`config.mk`:
```
export PLATFORM = asap7
export DESIGN_NAME = fifo_wr_arbiter
export DESIGN_NICKNAME = d
export VERILOG_FILES = /design/src/rtl/fifo_wr_arbiter_pkg.sv /design/src/rtl/fifo_wr_arbiter_rr_pick.sv /design/src/rtl/fifo_wr_arbiter.sv
export SDC_FILE = /design/constraint.sdc
export NUM_CORES = 1
export LEC_CHECK = 0
export BUFFER_PORTS_ARGS = -buffer_cell BUFx2_ASAP7_75t_R
export CAP_MARGIN = 20
export CELL_PAD_IN_SITES_DETAIL_PLACEMENT = 0
export CELL_PAD_IN_SITES_GLOBAL_PLACEMENT = 1
export CORE_MARGIN = 0.5
export CORE_UTILIZATION = 36
export CORNER = BC
export DETAILED_ROUTE_END_ITERATION = 12
export PLACE_DENSITY = 0.95
export SYNTH_ARGS = -nofsm -noshare
export SYNTH_HDL_FRONTEND = slang
export SYNTH_SLANG_ARGS = --single-unit
```
`constraint.sdc`:
```
# times in ps, capacitances in fF
create_clock -name wclk -period 540 [get_ports wclk]
set_input_delay 0 -clock wclk [delete_from_list [all_inputs] [get_ports wclk]]
set_output_delay 0 -clock wclk [all_outputs]
set_load 0.5 [all_outputs]
```
`src/rtl/fifo_wr_arbiter_pkg.sv`:
```
// Shared types for the FIFO write-port arbiter.
// FSM state encoding and a constant-safe clog2.
package fifo_wr_arb_pkg;

  typedef enum logic {
    IDLE  = 1'b0,
    GRANT = 1'b1
  } state_t;

  function automatic int clog2(input int v);
    int r;
    r = 0;
    while ((1 << r) < v) r++;
    return r;
  endfunction

endpackage

```
`src/rtl/fifo_wr_arbiter_rr_pick.sv`:
```
// Combinational round-robin picker.
// Returns the first set request at or after ptr, cyclically.
module rr_pick
  import fifo_wr_arb_pkg::*;
#(
  parameter  int N  = 4,
  localparam int IW = clog2(N)
) (
  input  logic [N-1:0]  req,
  input  logic [IW-1:0] ptr,
  output logic [IW-1:0] gnt_idx,
  output logic          any
);

  int w_dist;
  int w_best;

  // keep the requester with the smallest cyclic distance from ptr
  always_comb begin
    gnt_idx = '0;
    any     = 1'b0;
    w_dist  = 0;
    w_best  = N;
    for (int i = 0; i < N; i++) begin
      if (req[i]) begin
        w_dist = (i + N - int'(ptr)) % N;
        if (w_dist < w_best) begin
          w_best  = w_dist;
          gnt_idx = IW'(i);
          any     = 1'b1;
        end
      end
    end
  end

endmodule

```
`src/rtl/fifo_wr_arbiter.sv`:
```
// Round-robin, packet-locked arbiter for the FIFO write port.
// Grants are capped at MAX_BEATS beats to avoid starvation.
module fifo_wr_arbiter
  import fifo_wr_arb_pkg::*;
#(
  parameter  int N         = 4,
  parameter  int DW        = 8,
  parameter  int MAX_BEATS = 16,
  localparam int IW        = clog2(N),
  localparam int CW        = clog2(MAX_BEATS + 1)
) (
  input  logic            wclk,
  input  logic            wrst,
  input  logic [N-1:0]    req_valid,
  input  logic [N*DW-1:0] req_data,
  input  logic [N-1:0]    req_last,
  output logic [N-1:0]    req_ready,
  input  logic            wfull,
  output logic            winc,
  output logic [DW-1:0]   wdata,
  output logic [IW-1:0]   grant_id,
  output logic            busy,
  output logic            trunc_err
);

  state_t        r_state;
  state_t        w_state_nx;
  logic [IW-1:0] r_ptr;
  logic [IW-1:0] w_ptr_nx;
  logic [IW-1:0] r_gid;
  logic [IW-1:0] w_gid_inc;
  logic [CW-1:0] r_cnt;
  logic [CW-1:0] w_cnt_nx;
  logic          r_trunc;
  logic          w_trunc_nx;
  logic [IW-1:0] w_pick;
  logic          w_any;
  logic          w_open;
  logic          w_acc;
  logic          w_last;
  logic          w_cap;
  logic [DW-1:0] w_beat [N];

  rr_pick #(
    .N(N)
  ) u_pick (
    .req     (req_valid),
    .ptr     (r_ptr),
    .gnt_idx (w_pick),
    .any     (w_any)
  );

  // split the flat data bus into per-requester beats
  always_comb begin
    for (int i = 0; i < N; i++) begin
      w_beat[i] = req_data[i*DW +: DW];
    end
  end

  assign w_open    = (r_state == GRANT) & ~wfull & ~wrst;
  assign w_acc     = w_open & req_valid[r_gid];
  assign w_last    = req_last[r_gid];
  assign w_cnt_nx  = r_cnt + 1'b1;
  assign w_cap     = (w_cnt_nx == CW'(MAX_BEATS));
  assign w_gid_inc = (r_gid == IW'(N - 1)) ? '0 : r_gid + 1'b1;

  assign winc      = w_acc;
  assign wdata     = w_beat[r_gid];
  assign grant_id  = r_gid;
  assign busy      = (r_state == GRANT);
  assign trunc_err = r_trunc;

  // only the grant holder sees ready, and only when the FIFO has room
  always_comb begin
    req_ready = '0;
    if (w_open) req_ready[r_gid] = 1'b1;
  end

  // next state, release pointer and truncation flag
  always_comb begin
    w_state_nx = r_state;
    w_ptr_nx   = r_ptr;
    w_trunc_nx = 1'b0;
    unique case (r_state)
      IDLE: begin
        if (w_any) w_state_nx = GRANT;
      end
      GRANT: begin
        if (w_acc && (w_last || w_cap)) begin
          w_state_nx = IDLE;
          w_ptr_nx   = w_gid_inc;
          w_trunc_nx = ~w_last;
        end
      end
    endcase
  end

  // state, grant, beat counter and error registers
  always_ff @(posedge wclk) begin
    if (wrst) begin
      r_state <= IDLE;
      r_ptr   <= '0;
      r_gid   <= '0;
      r_cnt   <= '0;
      r_trunc <= 1'b0;
    end else begin
      r_state <= w_state_nx;
      r_ptr   <= w_ptr_nx;
      r_trunc <= w_trunc_nx;
      if (r_state == IDLE && w_any) begin
        r_gid <= w_pick;
        r_cnt <= '0;
      end else if (w_acc) begin
        r_cnt <= w_cnt_nx;
      end
    end
  end

endmodule

```
==> reports/metrics.yaml, run 1 <==
die_y_um: 7.449
crit_required_ps: 540
post-cts-setup-buffers: 0
final_common_cell: "BUFx2"
fin_crit_sh_pct: 50.93
nNetsFinal: 238
vias: 1340
num_io_pins: 60
first_pass_iters: 2
hold_buffers: 2
synth_top_area_share_pct: 21.42
finalMaxSlewViolations: 0
die_x_um: 7.449
drt_iter0_drc: 15
cts_resized: 0
ys_seq_area_share_pct: 21.42
yosys-top-cells-area: "DFFHQNx1, AND2x2, AO21x1, OR2x2, OA21x2"
wl_um: 321
cts.clk_slew.worst_paths_ps: 16
clkLatencyLatePin_ps: 30
port_buffers: 59
hpwlAfterDp_um: 256.9
layout-drive-gt1-share_pct: 62.37
setup_tns_ps: 0
cts_buffers: 3
clkPwrFrac_pct: 24.2
power_uw: 126.7
groute.usage.overall_pct: 7.327
power_density_nw_per_um2: 6196
synth_comb_area_leader: "compound AO/OA/AOI/OAI gates"
p_comb_share_pct: 44.6
cp_cell_sequence: "INVx1 > AO21x1 > OR2x2 > OA21x2 > BUFx2"
grt_pass1_vias: 1356
layout_common_cells: "BUFx2, AND2x2, AO21x1"
clock-sinks: 11
gp_congestion: 0.5463
sw_frac_of_total_pct: 29.53
avgSynthCellArea_um2: 0.1093
p_int_uw: 89.24
final_hold_viol_count: 0
yosys.area.top_type: "DFFHQNx1"
critPathBufInv: 2
ir_worst_vdd_mv: 1.618
clockRootBuffer: "BUFx2"
h-tree-depth: 1
rows: 23
crit_path_max_fanout: 30
cp-end-kind: "primary output"
clock_skew_ps: 2.175
ys_types: 26
synth_area_um2: 14.97
netSwitchingPower_uw: 37.40
max-cap-violations: 0
critPathKind: "reg -> out"
initial_core_util_pct: 37.84
grt_max_degree: 31
grt_pass1_wl_um: 546
synthAdderAreaFrac_pct: 0
fmax_mhz: 3636
syn-num-nets: 180
critPathTopFamily: "flip-flops"
drc: 0
drt-vias-per-instance: 5.583
wire_per_inst_um: 1.338
crit_arrival_ps: 275
p_leak_uw: 0.01291
hold_path.class: "in -> reg"
worst_slew_pin_slew_ps: 147.4
period_needed_ps: 275.0
fp.coreArea_um2: 39.57
area_growth_pct: 36.51
synthXorXnorAreaFrac_pct: 3.213
synth_compound_area_share_pct: 33.59
grt_setup_unrepaired: "false"
antenna_cells: 0
synth_warnings: 1
fillers: 221
clockBufferDepth: 2
setup.worst_path.start_class: "flop"
max_stage_delay_ps: 99
cts_tree: "done"
gr-total-overflow: 0
setup_viol: 0
synth_simple_gate_area_share_pct: 32.42
slew_headroom_pct: 53.93
synth-seq-cells: 11
pwr-share-seq_pct: 31.2
status: "completed"
die-area_um2: 55.49
crit_path_top_delay_cell: "DFFHQNx1"
drt.antenna.violating_nets: 0
syn_inst: 137
[registers in the layout (all words and copies together) (netlist names)]
register	cells
grant_id	2
trunc_err	1
busy	1
r_cnt	5
r_ptr	2
[power by group through the flow]
stage,Clock [uW],Sequential [uW],Combinational [uW]
final,30.7,39.6,56.4
after detailed placement,0,40.6,56.2
after floorplan,0,36.6,44.8
after global placement,0,40.6,56.3
after CTS,30.8,39.6,56.7
after global routing,32.2,39.9,58.8
[routing by layer]
| layer | track usage (%) | wire length, um | share of wire [%] | vias up |
|---|---|---|---|---|
| M1 | - | - | - | 582 |
| M2 | 17.29 | 131 | 41 | 644 |
| M3 | 14.06 | 141 | 44 | 93 |
| M4 | 3.026 | 41 | 13 | 21 |
| M5 | 1.166 | 6 | 1.9 | 0 |
| M6 | 0 | 0 | 0 | 0 |
| M7 | 0 | 0 | 0 | - |
[final timing paths]
| kind | start | to | slack (ps) | cells after the start |
|---|---|---|---|---|
| worst max-delay path | grant_id[1]$_SDFFE_PP0P_ | wdata[5] | 265 | 5 |
| worst max register to register | grant_id[0]$_SDFFE_PP0P_ | r_cnt[0]$_SDFFE_PP0P_ | 295 | 5 |
| worst min-delay path | wrst | r_ptr[1]$_SDFFE_PP0P_ | 4 | 4 |
| worst min register to register | r_cnt[4]$_SDFFE_PP0P_ | r_cnt[4]$_SDFFE_PP0P_ | 44 | 1 |
[worst reg2reg max path, stage by stage (launching register included)]
cell	delay (ps)
DFFHQNx1	73
INVx2	34
OA211x2	43
OR3x1	42
XOR2x2	34
AND2x2	14
[synthesized netlist by cell type (all sizes together)]
| master | n |
|---|---|
| INV | 14 |
| AOI22 | 1 |
| XNOR2 | 1 |
| OA211 | 7 |
| AO21 | 19 |
| OAI22 | 1 |
| OR3 | 5 |
| BUF | 8 |
| NAND2 | 5 |
| OA21 | 10 |
| AOI211 | 2 |
| OAI21 | 5 |
| OR4 | 4 |
| AO221 | 2 |
| AND2 | 19 |
| XOR2 | 2 |
| OR2 | 13 |
| DFFHQN | 11 |
| AND3 | 5 |
| NOR2 | 3 |
[stage by stage]
step / instance area [um^2] / setup slack [ps] / instances / util (%) / hold WS (ps)
after global placement: 19.84 / 291.0 / 234 / 50.15 / 18.70
after detailed placement: 19.84 / 292.2 / 234 / 50.15 / 18.63
after CTS: 20.44 / 266.0 / 240 / 51.66 / 3.242
after floorplan: 14.97 / 361.2 / 137 / - / 10.62
after global routing: 20.44 / 252.3 / 240 / 51.66 / 3.254
final: 20.44 / 265.0 / 240 / 51.66 / 3.641
[final cells by class]
cell class	count	area, um^2	share of cell area (%)
multi-input combinational	104	10.37	50.71
timing repair buffer	61	4.447	21.75
sequential	11	3.208	15.69
tap	46	1.341	6.562
inverter	14	0.6269	3.067
clock buffer	4	0.4520	2.211
[logic make-up after synthesis]
kind of cell,count (synthesis)
and+or+nand+nor,54
AOI/OAI and AO/OA,47
buffers and inverters,22
DFF,11
xor gates and xnor gates,3
(Power assumes the default switching activity.)
==> run 2: changes to the inputs <==
- CORE_UTILIZATION: 36 -> 33
- PLACE_DENSITY: 0.95 -> 0.91
- clock period: 540 -> 285 ps (I/O delays scaled with it)
==> run 2 against run 1 <==
  * Clock power up 25%
  * Register-to-register slack worse by 210 ps
  * Combinational power up 100%
  * Utilization down 4.4 points
  * Final area up 0.36%
  * Final cell count up 1.7%
  * Global-route usage down 0.49 points
  * Via count up 0.67%
  * Critical path type unchanged
  * Critical endpoint is now wdata[4]
  * Largest power group unchanged
==> reports/metrics.yaml, run 2 (synthesized netlist as in run 1, its figures left out) <==
use_m4_pct: 2.355  # -0.67 points
cts_buffers: 3  # unchanged
power_density_nw_per_um2: 10740  # +73%
crit_path_max_fanout: 24  # -20%
crit_path_top_delay_cell: "DFFHQNx1"
setup_viol: 0  # unchanged
p_leak_uw: 0.01294  # +0.25%
wire_per_inst_um: 1.287  # -3.8%
antenna_cells: 0  # unchanged
final_hold_viol_count: 0  # unchanged
port_buffers: 59  # unchanged
clockRootBuffer: "BUFx2"
die-area_um2: 59.85  # +7.9%
wl_um: 314  # -2.2%
grt_pass1_wl_um: 523  # -4.2%
period_needed_ps: 234.6
largest_register_ffs: 5  # unchanged
clkLatencyLatePin_ps: 30  # about the same
num_io_pins: 60  # unchanged
worst_slew_pin_slew_ps: 85.56  # -61.85 ps
final_common_cell: "BUFx2"
hold_path.class: "in -> reg"
drc: 0  # unchanged
fp.coreArea_um2: 43.39  # +9.7%
grt_use_m3_pct: 12.45  # -1.6 points
fin_area_um2: 20.51  # +0.36%
setup_tns_ps: 0  # unchanged
vias: 1349  # +0.67%
clock_skew_ps: 1.897  # -0.2788 ps
cts_tree: "done"
die_x_um: 7.736  # +3.9%
timing.hold.ws_ps: 5.155  # +1.514 ps
clock-sinks: 11  # unchanged
max-cap-violations: 0  # unchanged
slew_headroom_pct: 73.26  # +19 points
drt-vias-per-instance: 5.529  # -0.98%
worst-path-stages: 6  # +1
hpwlAfterDp_um: 257.1  # about the same
cp-end-kind: "primary output"
critPathTopFamily: "buffers and inverters"
gp_congestion: 0.4919  # -10%
status: "completed"
fillers: 241  # +9.0%
area_growth_pct: 37.00
initial_core_util_pct: 34.51  # -3.3 points
hold_depth: 4  # unchanged
grt_setup_unrepaired: "false"
cp_cell_sequence: "BUFx3 > INVx1 > AO21x1 > OR2x2 > OA21x2 > BUFx2"
layout-drive-gt1-share_pct: 62.76  # +0.38 points
busiest_layer: "M2"
drt.antenna.violating_nets: 0  # unchanged
die_y_um: 7.736  # +3.9%
layout_common_cells: "BUFx2, AND2x2, AO21x1"
finalMaxSlewViolations: 0  # unchanged
ir_worst_vdd_mv: 1.600  # -1.1%
crit_required_ps: 285  # -255 ps
reg2reg_depth: 5  # unchanged
nNetsFinal: 240  # +0.84%
crit_arrival_ps: 235  # -40 ps
critPathBufInv: 3  # +1
groute.usage.overall_pct: 6.841  # -0.49 points
grt_max_degree: 25  # -19%
fmax_mhz: 4262
placed_cell_area_um2: 20.08  # +1.2%
clockBufferDepth: 2  # unchanged
fin_crit_sh_pct: 82.32
grt_pass1_vias: 1378  # +1.6%
gr-total-overflow: 0  # unchanged
critPathKind: "reg -> out"
rows: 24  # +4.3%
drt_iter0_drc: 32  # +17
gr-usage-m2_pct: 14.91  # -2.4 points
cts.clk_slew.worst_paths_ps: 15  # about the same
first_pass_iters: 2  # unchanged
h-tree-depth: 1  # unchanged
regMostFlops: "r_cnt"
setup.worst_path.start_class: "flop"
max_stage_delay_ps: 56  # -44 ps
==> run 2: cell types whose count changed in the layout (fill, tap and decap cells not counted), sizes merged <==
| cell | previous run | this run |
|---|---|---|
| BUF | 65 | 67 |
==> run 2: worst paths after layout <==
| kind | from | to | slack [ps] |
|---|---|---|---|
| setup / recovery | grant_id[1]$_SDFFE_PP0P_ | wdata[4] | 50 |
| hold / removal | wrst | r_ptr[1]$_SDFFE_PP0P_ | 5 |
| setup reg to reg | grant_id[0]$_SDFFE_PP0P_ | r_ptr[0]$_SDFFE_PP0P_ | 89 |
| hold reg to reg | r_cnt[4]$_SDFFE_PP0P_ | r_cnt[4]$_SDFFE_PP0P_ | 46 |
==> run 2: where the power goes <==
group          total [uW]  switching [uW]  internal [uW]
registers            67.5            4.43           63.1
clock network        38.5            19.8           18.6
logic                 114            45.5           68.8
==> run 2: area by class of cell <==
type,count,area (um^2),area share [%]
inverter,14,0.6269,3.056
tap,48,1.400,6.823
sequential,11,3.208,15.64
clock buffer,4,0.2916,1.421
timing repair buffer,63,4.622,22.53
multi-input combinational,104,10.37,50.53
==> run 2: worst reg2reg max path, stage by stage (launching register included) <==
cell	delay [ps]
DFFHQNx1	41
BUFx3	26
OA211x2	33
OR3x1	42
OR4x1	36
OAI21x1	7
==> run 2: what timing repair did <==
item | in CTS | in global routing
hold buffers | 2 | 0
endpoints found under the setup margin | 0 | 0
gates resized for setup | 0 | 0
setup buffers | 0 | 0
hold endpoints to repair | 5 | 0
==> run 2: through the flow <==
| step | power, uW | worst slack (ps) | util (%) | instances |
|---|---|---|---|---|
| 2_1_floorplan | 154.2 | 106.2 | - | 137 |
| 4_1_cts | 222.2 | 49.62 | 47.28 | 244 |
| 5_1_grt | 229.0 | 36.59 | 47.28 | 244 |
| 3_5_place_dp | 183.9 | 83.70 | 46.27 | 238 |
| 6_report | 220.3 | 50.39 | 47.28 | 244 |
| 3_3_place_gp | 183.6 | 84.45 | 46.27 | 238 |
==> run 2: per-layer routing <==
metal  part of all wire, %  routed length, um
M2                      37                117
M3                      44                137
M4                     6.1                 19
M5                      13                 40
M6                       0                  0
M7                       0                  0
==> run 3: changes to the inputs <==
- CORE_UTILIZATION: 33 -> 30
- PLACE_DENSITY: 0.91 -> 0.88
- clock period: 285 -> 195 ps (I/O delays scaled with it)
==> run 3 against run 2 <==
  * Clock power increased by 45%
  * Worst setup slack worse by 47 ps
  * Sequential share of layout area down 0.80 points
  * Global-route usage is 0.15 points higher
  * Via count grew 7.4%
==> reports/metrics.yaml, run 3 (synthesized netlist as in run 1, its figures left out) <==
h-tree-depth: 1  # unchanged
port_buffers: 59  # unchanged
die_x_um: 8.064  # +4.2%
die_y_um: 8.064  # +4.2%
regMostFlops: "r_cnt"
fin_area_um2: 21.72  # +5.9%
cp-end-kind: "flop"
die-area_um2: 65.03  # +8.7%
wl_m4_um: 55  # +190%
cts_tree: "done"
period_needed_ps: 192.0
wl_um: 351  # +12%
wl_m3_um: 152  # +11%
rows: 26  # +8.3%
use_m4_pct: 3.091  # +0.74 points
gp_congestion: 0.5091  # +3.5%
layout_common_cells: "BUFx2, AND2x2, AO21x1"
power_density_nw_per_um2: 15690  # +46%
antenna_cells: 0  # unchanged
crit_required_ps: 218  # -67 ps
crit_path_max_fanout: 4  # -83%
setup_viol: 0  # unchanged
clockRootBuffer: "BUFx2"
finalMaxSlewViolations: 0  # unchanged
critPathKind: "reg -> reg"
p_leak_uw: 0.01445  # +12%
fillers: 289  # +20%
groute.usage.overall_pct: 6.992  # +0.15 points
layout-drive-gt1-share_pct: 65.05  # +2.3 points
grt_use_m3_pct: 13.13  # +0.67 points
setup.worst_path.start_class: "flop"
grt_pass1_wl_um: 596  # +14%
cts.clk_slew.worst_paths_ps: 15  # about the same
m2Wirelength_um: 133  # +14%
ir_worst_vdd_mv: 3.207  # +100%
max-cap-violations: 0  # unchanged
grt_pass1_vias: 1418  # +2.9%
placed_cell_area_um2: 20.72  # +3.2%
drt.antenna.violating_nets: 0  # unchanged
clockBufferDepth: 2  # unchanged
slew_headroom_pct: 87.59  # +14 points
grt_setup_unrepaired: "true"
power_uw: 340.9  # +55%
worst_slew_pin_slew_ps: 39.71  # -45.85 ps
num_io_pins: 60  # unchanged
gr-total-overflow: 0  # unchanged
grt_max_degree: 19  # -24%
hpwlAfterDp_um: 271.7  # +5.7%
first_pass_iters: 2  # unchanged
drc: 0  # unchanged
vias: 1449  # +7.4%
clock-sinks: 11  # unchanged
clkLatencyLatePin_ps: 29  # about the same
busiest_layer: "M2"
clock_skew_ps: 1.499  # -0.3976 ps
fp.coreArea_um2: 49.28  # +14%
gr-usage-m2_pct: 15.83  # +0.92 points
fmax_mhz: 5209
largest_register_ffs: 5  # unchanged
drt_iter0_drc: 11  # -66%
fin_crit_sh_pct: 98.45
hold_path.class: "in -> reg"
status: "completed"
nNetsFinal: 250  # +4.2%
initial_core_util_pct: 30.39  # -4.1 points
final_hold_viol_count: 0  # unchanged
timing.hold.ws_ps: 4.080  # -1.075 ps
drt-vias-per-instance: 5.616  # +1.6%
area_growth_pct: 45.08
final_common_cell: "BUFx2"
crit_arrival_ps: 215  # -20 ps
wire_per_inst_um: 1.360  # +5.7%
cts_buffers: 3  # unchanged
==> run 3: area by class of cell <==
cell class | count | area (um^2) | share of cell area, %
Tap cell | 52 | 1.516 | 6.980
Multi-Input combinational cell | 104 | 10.37 | 47.72
Sequential cell | 11 | 3.222 | 14.83
Inverter | 14 | 0.6269 | 2.886
Timing Repair Buffer | 73 | 5.701 | 26.24
Clock buffer | 4 | 0.2916 | 1.342
==> run 3: what timing repair did <==
action | 4_1_cts | 5_1_grt
endpoints found under the hold margin | 5 | 0
resized for setup | 3 | 1
hold buffers | 2 | 0
endpoints found under the setup margin | 8 | 9
pin swaps | 0 | 1
setup buffers | 1 | 3
==> run 3: per-layer routing <==
metal / vias to the layer above / share of wire (%)
M1: 606 / -
M2: 722 / 38
M3: 103 / 43
M4: 18 / 16
M5: 0 / 2.6
M6: 0 / 0
M7: - / 0
==> run 3: power by group <==
part / switching, uW / internal [uW] / total [uW]
registers: 4.72 / 92.6 / 97.3
clock network: 28.8 / 27.2 / 56.0
logic: 73.1 / 115 / 188
==> run 3: stage by stage <==
stage	cells	utilization, %	setup slack [ps]	setup TNS [ps]
5_1_grt	258	44.08	-0.9226	-2.206
3_5_place_dp	248	42.04	13.88	0
2_1_floorplan	137	-	16.16	0
4_1_cts	255	43.25	0.1193	0
3_3_place_gp	248	42.04	15.52	0
6_report	258	44.08	3.025	0
==> run 3: worst max-delay path: stages, from the launching register on <==
cell	delay, ps
DFFHQNx2	47
BUFx6f	16
NAND2x1	6
OA211x2	26
OR3x1	28
BUFx3	18
BUFx6f	14
NOR2x2	12
OA21x2	18
==> run 3: worst paths after layout <==
check	from	to	slack [ps]	cells after the start
max reg2reg	grant_id[1]$_SDFFE_PP0P_	trunc_err$_SDFF_PP0_	3	8
min reg2reg	r_cnt[4]$_SDFFE_PP0P_	r_cnt[4]$_SDFFE_PP0P_	43	1
max	grant_id[1]$_SDFFE_PP0P_	trunc_err$_SDFF_PP0_	3	8
min	wrst	r_ptr[1]$_SDFFE_PP0P_	4	4
